===== src/rtl/mem_if_pkg.sv =====
// rtl/mem_if_pkg.sv - shared widths, latency default and port FSM states for the shared-RAM client
package mem_if_pkg;

   localparam int DATA_W       = 8;
   localparam int ADDR_W       = 8;
   localparam int READ_LAT_DEF = 2;

   typedef enum logic [1:0] {
      ST_IDLE  = 2'd0,
      ST_REQ   = 2'd1,
      ST_ISSUE = 2'd2,
      ST_DRAIN = 2'd3
   } state_e;

endpackage


===== src/rtl/mem_tag_pipe.sv =====
// rtl/mem_tag_pipe.sv - fixed-depth {valid, last} shift register tracking reads in flight
module mem_tag_pipe #(
   parameter int DEPTH = 2
) (
   input  logic clk,
   input  logic rst_n,
   input  logic push_valid_i,
   input  logic push_last_i,
   output logic out_valid_o,
   output logic out_last_o,
   output logic empty_o
);

   logic [DEPTH-1:0] valid_q;
   logic [DEPTH-1:0] last_q;

   always_ff @(posedge clk or negedge rst_n) begin
      if (!rst_n) begin
         valid_q <= '0;
         last_q  <= '0;
      end else begin
         valid_q[0] <= push_valid_i;
         last_q[0]  <= push_valid_i & push_last_i;
         for (int i = 1; i < DEPTH; i++) begin
            valid_q[i] <= valid_q[i-1];
            last_q[i]  <= last_q[i-1];
         end
      end
   end

   assign out_valid_o = valid_q[DEPTH-1];
   assign out_last_o  = last_q[DEPTH-1];
   assign empty_o     = ~|valid_q;

endmodule


===== src/rtl/mem_client_port.sv =====
// rtl/mem_client_port.sv - per-core load/store initiator toward the shared-RAM arbiter
module mem_client_port
   import mem_if_pkg::*;
#(
   parameter int READ_LAT  = READ_LAT_DEF,
   parameter int MAX_BURST = 8,
   parameter int LEN_W     = 4
) (
   input  logic              clk,
   input  logic              rst_n,
   input  logic              cmd_valid,
   output logic              cmd_ready,
   input  logic              cmd_we,
   input  logic [ADDR_W-1:0] cmd_addr,
   input  logic [DATA_W-1:0] cmd_wdata,
   input  logic [LEN_W-1:0]  cmd_len,
   output logic              resp_valid,
   output logic [DATA_W-1:0] resp_rdata,
   output logic              resp_last,
   output logic              rden,
   output logic              wren,
   output logic [ADDR_W-1:0] addr_o,
   output logic [DATA_W-1:0] din_o,
   input  logic              acq,
   input  logic [DATA_W-1:0] dq_i
);

   state_e            state_q;
   logic [ADDR_W-1:0] addr_q;
   logic [DATA_W-1:0] din_q;
   logic [DATA_W-1:0] rdata_q;
   logic [LEN_W-1:0]  beats_q;
   logic [LEN_W-1:0]  len_clamped;
   logic              rden_q;
   logic              wren_q;
   logic              cmd_ready_q;
   logic              resp_valid_q;
   logic              resp_last_q;
   logic              issue;
   logic              tag_valid;
   logic              tag_last;
   logic              tag_empty;

   always_comb begin
      len_clamped = cmd_len;
      if (cmd_len == '0) begin
         len_clamped = LEN_W'(1);
      end else if (cmd_len > LEN_W'(MAX_BURST)) begin
         len_clamped = LEN_W'(MAX_BURST);
      end
   end

   assign issue = rden_q && acq && (state_q == ST_REQ || state_q == ST_ISSUE);

   mem_tag_pipe #(
      .DEPTH (READ_LAT)
   ) u_tag_pipe (
      .clk          (clk),
      .rst_n        (rst_n),
      .push_valid_i (issue),
      .push_last_i  (beats_q == LEN_W'(1)),
      .out_valid_o  (tag_valid),
      .out_last_o   (tag_last),
      .empty_o      (tag_empty)
   );

   always_ff @(posedge clk or negedge rst_n) begin
      if (!rst_n) begin
         state_q      <= ST_IDLE;
         addr_q       <= '0;
         din_q        <= '0;
         rdata_q      <= '0;
         beats_q      <= '0;
         rden_q       <= 1'b0;
         wren_q       <= 1'b0;
         cmd_ready_q  <= 1'b0;
         resp_valid_q <= 1'b0;
         resp_last_q  <= 1'b0;
      end else begin
         resp_valid_q <= tag_valid;
         resp_last_q  <= tag_last;
         if (tag_valid) begin
            rdata_q <= dq_i;
         end
         case (state_q)
            ST_IDLE: begin
               cmd_ready_q <= 1'b1;
               if (cmd_valid && cmd_ready_q) begin
                  addr_q      <= cmd_addr;
                  din_q       <= cmd_we ? cmd_wdata : '0;
                  beats_q     <= cmd_we ? LEN_W'(1) : len_clamped;
                  rden_q      <= !cmd_we;
                  wren_q      <= cmd_we;
                  cmd_ready_q <= 1'b0;
                  state_q     <= ST_REQ;
               end
            end
            ST_REQ, ST_ISSUE: begin
               if (acq && wren_q) begin
                  // Completion passes through DRAIN so the response cycle never overlaps an accept.
                  wren_q       <= 1'b0;
                  resp_valid_q <= 1'b1;
                  resp_last_q  <= 1'b1;
                  state_q      <= ST_DRAIN;
               end else if (issue) begin
                  addr_q  <= addr_q + ADDR_W'(1);
                  beats_q <= beats_q - LEN_W'(1);
                  if (beats_q == LEN_W'(1)) begin
                     rden_q  <= 1'b0;
                     state_q <= ST_DRAIN;
                  end else begin
                     state_q <= ST_ISSUE;
                  end
               end
            end
            ST_DRAIN: begin
               if (tag_empty) begin
                  cmd_ready_q <= 1'b1;
                  state_q     <= ST_IDLE;
               end
            end
            default: state_q <= ST_IDLE;
         endcase
      end
   end

   assign cmd_ready  = cmd_ready_q;
   assign rden       = rden_q;
   assign wren       = wren_q;
   assign addr_o     = addr_q;
   assign din_o      = din_q;
   assign resp_valid = resp_valid_q;
   assign resp_rdata = rdata_q;
   assign resp_last  = resp_last_q;

endmodule

===== config.mk =====
export PLATFORM = ihp-sg13g2
export DESIGN_NAME = mem_client_port
export DESIGN_NICKNAME = d
export VERILOG_FILES = /design/src/rtl/mem_if_pkg.sv /design/src/rtl/mem_tag_pipe.sv /design/src/rtl/mem_client_port.sv
export SDC_FILE = /design/constraint.sdc
export NUM_CORES = 1
export LEC_CHECK = 0
export BUFFER_PORTS_ARGS = -buffer_cell sg13g2_buf_2
export CAP_MARGIN = 10
export CORE_ASPECT_RATIO = 1.5
export CORE_MARGIN = 30
export CORE_UTILIZATION = 40
export CTS_BUF_LIST = sg13g2_buf_4
export DETAILED_ROUTE_END_ITERATION = 16
export PLACE_DENSITY_LB_ADDON = 0.2
export REMOVE_ABC_BUFFERS = 1
export SETUP_SLACK_MARGIN = 0.3
export SYNTH_ARGS = -nofsm -noshare
export SYNTH_HDL_FRONTEND = slang
export SYNTH_SLANG_ARGS = --single-unit

===== constraint.sdc =====
create_clock -name clk -period 1.05 [get_ports clk]
set_input_delay 0.2625 -clock clk [delete_from_list [all_inputs] [get_ports clk]]
set_output_delay 0.2625 -clock clk [all_outputs]
set_load 0.05 [all_outputs]

==> results of run 1 <==
-- cell type report --
| type | count | share of cell area [%] |
|---|---|---|
| repair buffers | 129 | 32.7 |
| clock inverters | 1 | 0.101 |
| multi-input cells | 137 | 26.3 |
| inverters | 19 | 1.93 |
| clock buffers | 9 | 2.43 |
| flip-flops and latches | 39 | 36.6 |
-- flip-flops by register name (all words and copies together) (netlist names) --
name                flops
wren                    1
resp_rdata              8
cmd_ready               1
beats_q                 4
rden                    1
resp_last               1
resp_valid              1
addr_o                  8
u_tag_pipe.valid_q      2
din_o                   8
state_q                 2
u_tag_pipe.last_q       2
-- power by group --
| group | switching [mW] | internal (mW) |
|---|---|---|
| logic | 2.11 | 2.23 |
| registers | 0.346 | 2.91 |
| clock network | 0.308 | 0.316 |
| total | 2.76 | 5.45 |
-- critical path, delay by kind of cell, from the launching register on --
family / cells / cell delay, ns
compound gates: 2 / 0.22
xor+xnor: 1 / 0.18
buf+inv: 1 / 0.13
flops: 1 / 0.21
simple gates: 1 / 0.13
-- path summary, 6_finish.rpt --
kind                                           startpoint                             end  slack, ns  cells past startpoint
max                                state_q[1]$_DFFE_PN0P_           addr_o[4]$_DFFE_PN0P_       0.04                      5
min                        u_tag_pipe.last_q[0]$_DFF_PN0_  u_tag_pipe.last_q[1]$_DFF_PN0_       0.20                      0
max reg2reg                        state_q[1]$_DFFE_PN0P_           addr_o[4]$_DFFE_PN0P_       0.04                      5
min reg2reg                u_tag_pipe.last_q[0]$_DFF_PN0_  u_tag_pipe.last_q[1]$_DFF_PN0_       0.20                      0
max in group asynchronous                           rst_n       resp_rdata[3]$_DFFE_PN0P_       0.50                      2
min in group asynchronous                           rst_n            din_o[7]$_DFFE_PN0P_       0.27                      1
-- placed cells by master (no fill, tap or decap), drive strengths merged --
cell type | synthesis | final
mux2 | 8 | 8
nand3b | 2 | 2
o21ai | 35 | 35
nand2b | 9 | 9
nor3 | 9 | 9
buf | 13 | 138
a22oi | 12 | 12
and2 | 2 | 2
inv | 19 | 20
or3 | 3 | 3
xor2 | 1 | 1
nor4 | 2 | 2
nand3 | 17 | 17
a21oi | 4 | 4
or2 | 6 | 6
nor2 | 7 | 7
and3 | 1 | 1
nor2b | 2 | 2
dfrbpq | 39 | 39
nand2 | 10 | 10
xnor2 | 1 | 1
nand4 | 3 | 3
a21o | 3 | 3
-- logic make-up (layout without fill, tap and decap cells) --
logic type | Yosys count | in the layout | synth area share (%)
compound gates | 54 | 54 | 14.6
buf+inv | 32 | 158 | 8.16
mux | 8 | 8 | 4.05
simple gates | 73 | 73 | 19.1
flops | 39 | 39 | 53.4
xor+xnor | 2 | 2 | 0.811
-- routing by layer --
layer	track usage [%]	wire (µm)	vias to the layer above
Metal1	-	-	1010
Metal2	12.2	4690	867
Metal3	7.78	3730	41
Metal4	0	167	0
Metal5	0	0	-
-- repair_timing --
item	in CTS	in global routing
pin swaps	7	6
setup buffers	24	8
setup endpoints to repair	58	58
gates resized for setup	108	8
-- metrics by stage --
stage | hold slack (ns) | instance area [µm²] | setup slack [ns] | utilization, %
3_3_place_gp | 0.188 | 4310 | -0.0196 | 49.5
6_report | 0.199 | 5370 | 0.0438 | 61.7
3_5_place_dp | 0.188 | 4310 | -0.0437 | 49.5
2_1_floorplan | 0.184 | 3390 | -0.479 | -
4_1_cts | 0.195 | 5270 | 0.0710 | 60.5
5_1_grt | 0.183 | 5370 | -0.0193 | 61.7
==> results.cfg, run 1 <==
[clocking]
clk_path_buf_depth = 2
cts_tree = done
clk_latency_ns = 0.22
cts_htree_levels = 3
cts.sinks = 39
root_buffer = buf_4
numCtsBuffers = 9
clk_pin_slew_ns = 0.04
ctsHoldBuffers = 0

[worst_setup_path]
crit_chain = xor2_1, buf_8, nand3_1, o21ai_1, a22oi_1
critPathKind = flop to flop
cp_max_fo = 6
required_ns = 1.15
max_stage_delay_ns = 0.21
cp.arrival_ns = 1.10
start_kind = flop
slowest_stage = dfrbpq_2
cp-end-kind = flop

[global_routing]
grt.total_usage_pct = 4.87
grt_max_degree = 9
grt_pass1_wl_um = 13100
grt_pass1_vias = 1965
antenna_found_initial = 0
grt_overflow = 0

[die]
die_y_um = 176
ios = 62
core.rowCount = 30
num_tap_cells = 0
die_w_um = 137
start_util_pct = 41.1
dieArea_mm2 = 0.0241
core_mm2 = 0.00871

[power]
ir_worst_vdd_uv = 19700
power_density_mw_per_mm2 = 1530
power_mw = 8.21
leakagePower_nw = 258

[synthesis]
syn-cell-area_mm2 = 0.00358
seq_area_frac_synth_pct = 53.4
synthFlopType = dfrbpq_1
avgSynthCellArea_um2 = 17.2
synth-seq-cells = 39
syn_inst = 208
synth_warnings = 1
yosysTopAreaCellShare_pct = 53.4
synthTopCellsByCount = dfrbpq_1 (39), o21ai_1 (35), inv_1 (19)
yosysMostFrequentCell = dfrbpq_1
synth_area_leaders = dfrbpq_1 (53%), o21ai_1 (8.9%), nand3_1 (4.3%), mux2_1 (4.1%), a22oi_1 (3.6%)
synthDistinctLibCells = 28
yosysTopAreaCell = dfrbpq_1

[timing]
max_slew.worst_pin.slew_ns = 0.212
finalMaxSlewViolations = 0
drv_fanout = 0
grt_setup_unrepaired = true
fin_skew_ns = 0.00197
setup_viol = 0
fin_crit_ns = 1.01
fmax_mhz = 994
fin_crit_sh_pct = 95.8
tns_ns = 0
finalHoldViolCount = 0
slew_headroom_pct = 91.5

[final_layout]
multi_input_comb_area_mm2 = 0.00141
n_antenna_cell = 0
fillers = 457
seqCellArea_mm2 = 0.00197
instances_no_fill = 334
nets = 368
post_route_cells_drive_above_1_share_pct = 41.0
syn2layout_area_growth_pct = 50.0

[route]
drt_wl_total_um = 8580
detailedRoute.firstIterationViolations = 75
first_pass_iters = 4
vias = 1918
ant_nets = 0
vias_per_cell = 5.74
wl_per_cell_um = 25.7
drc = 0

[placed_design]
finalWeightedCongestion = 0.537
placed_cells = 292
hpwl_um = 6540
portBuffers = 61

[flow_run]
max_cap_violations = 0

[worst_hold_path]
hold_class = flop to flop

[run_status]
status = finished, final reports clean
No activity file was read; power rests on OpenSTA's default activity.
==> inputs of run 2 (changes only) <==
ABC_AREA = 1   (was not set)
==> results.cfg, run 2 <==
[run_status]
status = finished, final reports clean

[die]
start_util_pct = 40.5
num_tap_cells = 0
dieArea_mm2 = 0.0227
core.rowCount = 29
die_w_um = 133
ios = 62
die_y_um = 170
core_mm2 = 0.00800

[timing]
max_slew.worst_pin.slew_ns = 0.213
slew_headroom_pct = 91.5
grt_setup_unrepaired = true
fmax_mhz = 962
fin_ws_ns = 0.0110
fin_crit_sh_pct = 98.9
finalMaxSlewViolations = 0
hold_ws_ns = 0.201
fin_skew_ns = 0.00432
finalHoldViolCount = 0
setup_viol = 0
drv_fanout = 0
fin_crit_ns = 1.04

[route]
ant_nets = 0
route.metal4.wl_um = 107
wl_metal2_um = 4700
drc = 0
detailedRoute.firstIterationViolations = 62
drt_wl_total_um = 7950
vias_per_cell = 5.21
wl_per_cell_um = 24.2
first_pass_iters = 4
vias = 1710
metal3WireLength_um = 3140

[synthesis]
syn-cell-area_mm2 = 0.00324
synthFlopType = dfrbpq_1
yosysMostFrequentCell = dfrbpq_1
synthDistinctLibCells = 22
synth_area_leaders = dfrbpq_1 (59%), o21ai_1 (7.3%), nand2_1 (6.3%), mux2_1 (5.0%), inv_1 (4.0%)
synth-seq-cells = 39
yosysTopAreaCellShare_pct = 59.0
avgSynthCellArea_um2 = 17.0
synth_warnings = 1
seq_area_frac_synth_pct = 59.0
yosysTopAreaCell = dfrbpq_1
synthTopCellsByCount = dfrbpq_1 (39), nand2_1 (28), o21ai_1 (26)
syn_inst = 190

[final_layout]
layout_common_cells = buf_2 (45), buf_1 (45), buf_8 (38), dfrbpq_2 (28), o21ai_1 (26)
final_core_util_pct = 66.1
syn2layout_area_growth_pct = 63.1
nets = 362
instances_no_fill = 328
post_route_cells_drive_above_1_share_pct = 44.2
n_antenna_cell = 0

[worst_hold_path]
hold_class = flop to flop
min_from = u_tag_pipe.last_q[0]$_DFF_PN0_
holdPathEnd = u_tag_pipe.last_q[1]$_DFF_PN0_
hold-path-cell-count = 0

[clocking]
cts.sinks = 39
clk_latency_ns = 0.22
root_buffer = buf_4
ctsHoldBuffers = 0
numCtsBuffers = 9
cts_htree_levels = 3
clk_path_buf_depth = 2
clk_pin_slew_ns = 0.04
cts_tree = done

[global_routing]
grt_overflow = 0
grt_max_degree = 9
grt.total_usage_pct = 4.88
antenna_found_initial = 0
grt_pass1_vias = 1740
grt_pass1_wl_um = 11800

[placed_design]
hpwl_um = 5910
post-place-ws_ns = 0.00619
placed_cells = 277
portBuffers = 61
finalWeightedCongestion = 0.555

[worst_setup_path]
cp_max_fo = 6
regToRegEndpoint = beats_q[3]$_DFFE_PN0P_
cp.arrival_ns = 1.13
timing.rr.start = state_q[0]$_DFFE_PN0P_
cp-end-kind = flop
reg2reg_setup_slack_ns = 0.01
critPathKind = flop to flop
reg2regPathDepth = 8
start_kind = flop
required_ns = 1.14

[power]
ir_worst_vdd_uv = 8710
leakagePower_nw = 223
power_mw = 2.67
power_density_mw_per_mm2 = 505

[flow_run]
max_cap_violations = 0
run 2: metal layers:
metal	track usage (%)	part of all wire (%)
Metal5	0	0
Metal4	0	1.3
Metal3	7.17	40
Metal2	13.0	59
run 2: report_power, final:
| part | switching, mW | internal [mW] | total, mW |
|---|---|---|---|
| Clock | 0.317 | 0.316 | 0.633 |
| Combinational | 0.0368 | 0.0380 | 0.0748 |
| Sequential | 0 | 1.96 | 1.96 |
| Total | 0.353 | 2.31 | 2.67 |
run 2: worst max path at each step:
stage	cells past startpoint	slack (ns)	start	to
2_1_floorplan	4	-0.35	state_q[0]$_DFFE_PN0P_	state_q[1]$_DFFE_PN0P_
3_3_place_gp	7	0.002	state_q[0]$_DFFE_PN0P_	addr_o[5]$_DFFE_PN0P_
3_5_place_dp	7	0.006	state_q[1]$_DFFE_PN0P_	addr_o[5]$_DFFE_PN0P_
4_1_cts	8	0.05	state_q[1]$_DFFE_PN0P_	addr_o[0]$_DFFE_PN0P_
5_1_grt	8	-0.04	state_q[1]$_DFFE_PN0P_	beats_q[3]$_DFFE_PN0P_
6_report	8	0.01	state_q[0]$_DFFE_PN0P_	beats_q[3]$_DFFE_PN0P_
run 2: cell families (layout without fill, tap and decap cells):
logic type / count (synthesis) / in the layout / synth area share, %
AO/OA/AOI/OAI: 45 / 45 / 13.2
flip-flops: 39 / 39 / 59.0
multiplexers: 9 / 9 / 5.04
XOR/XNOR: 2 / 2 / 0.896
AND/OR/NAND/NOR: 66 / 66 / 16.5
buffers and inverters: 29 / 167 / 5.38
run 2: timing repair:
action / in CTS / in global routing
endpoints found under the setup margin: 63 / 57
pin swaps: 5 / 8
setup buffers: 31 / 10
endpoints found under the hold margin: 0 / 0
gates resized for setup: 106 / 27
run 2: critical path, cell delays in order (launching register included):
cell and delay, ns:
dfrbpq_2 0.19, xnor2_1 0.10, buf_2 0.11, nor2_2 0.08
a21oi_2 0.09, inv_2 0.07, buf_8 0.09, nand3_1 0.10
o21ai_1 0.06
run 2: per-stage QoR:
stage	TNS (ns)	area, µm²
4_1_cts	0	4960
2_1_floorplan	-4.00	3200
6_report	0	5280
3_3_place_gp	0	4020
3_5_place_dp	0	4020
5_1_grt	-0.202	5280
run 2: layout make-up:
cell class | count | area (µm²)
Timing Repair Buffer | 132 | 1810
Inverter | 25 | 140
Sequential cell | 39 | 1960
Clock inverter | 1 | 5.44
Fill cell | 393 | 2710
Multi-Input combinational cell | 122 | 1230
Clock buffer | 9 | 131
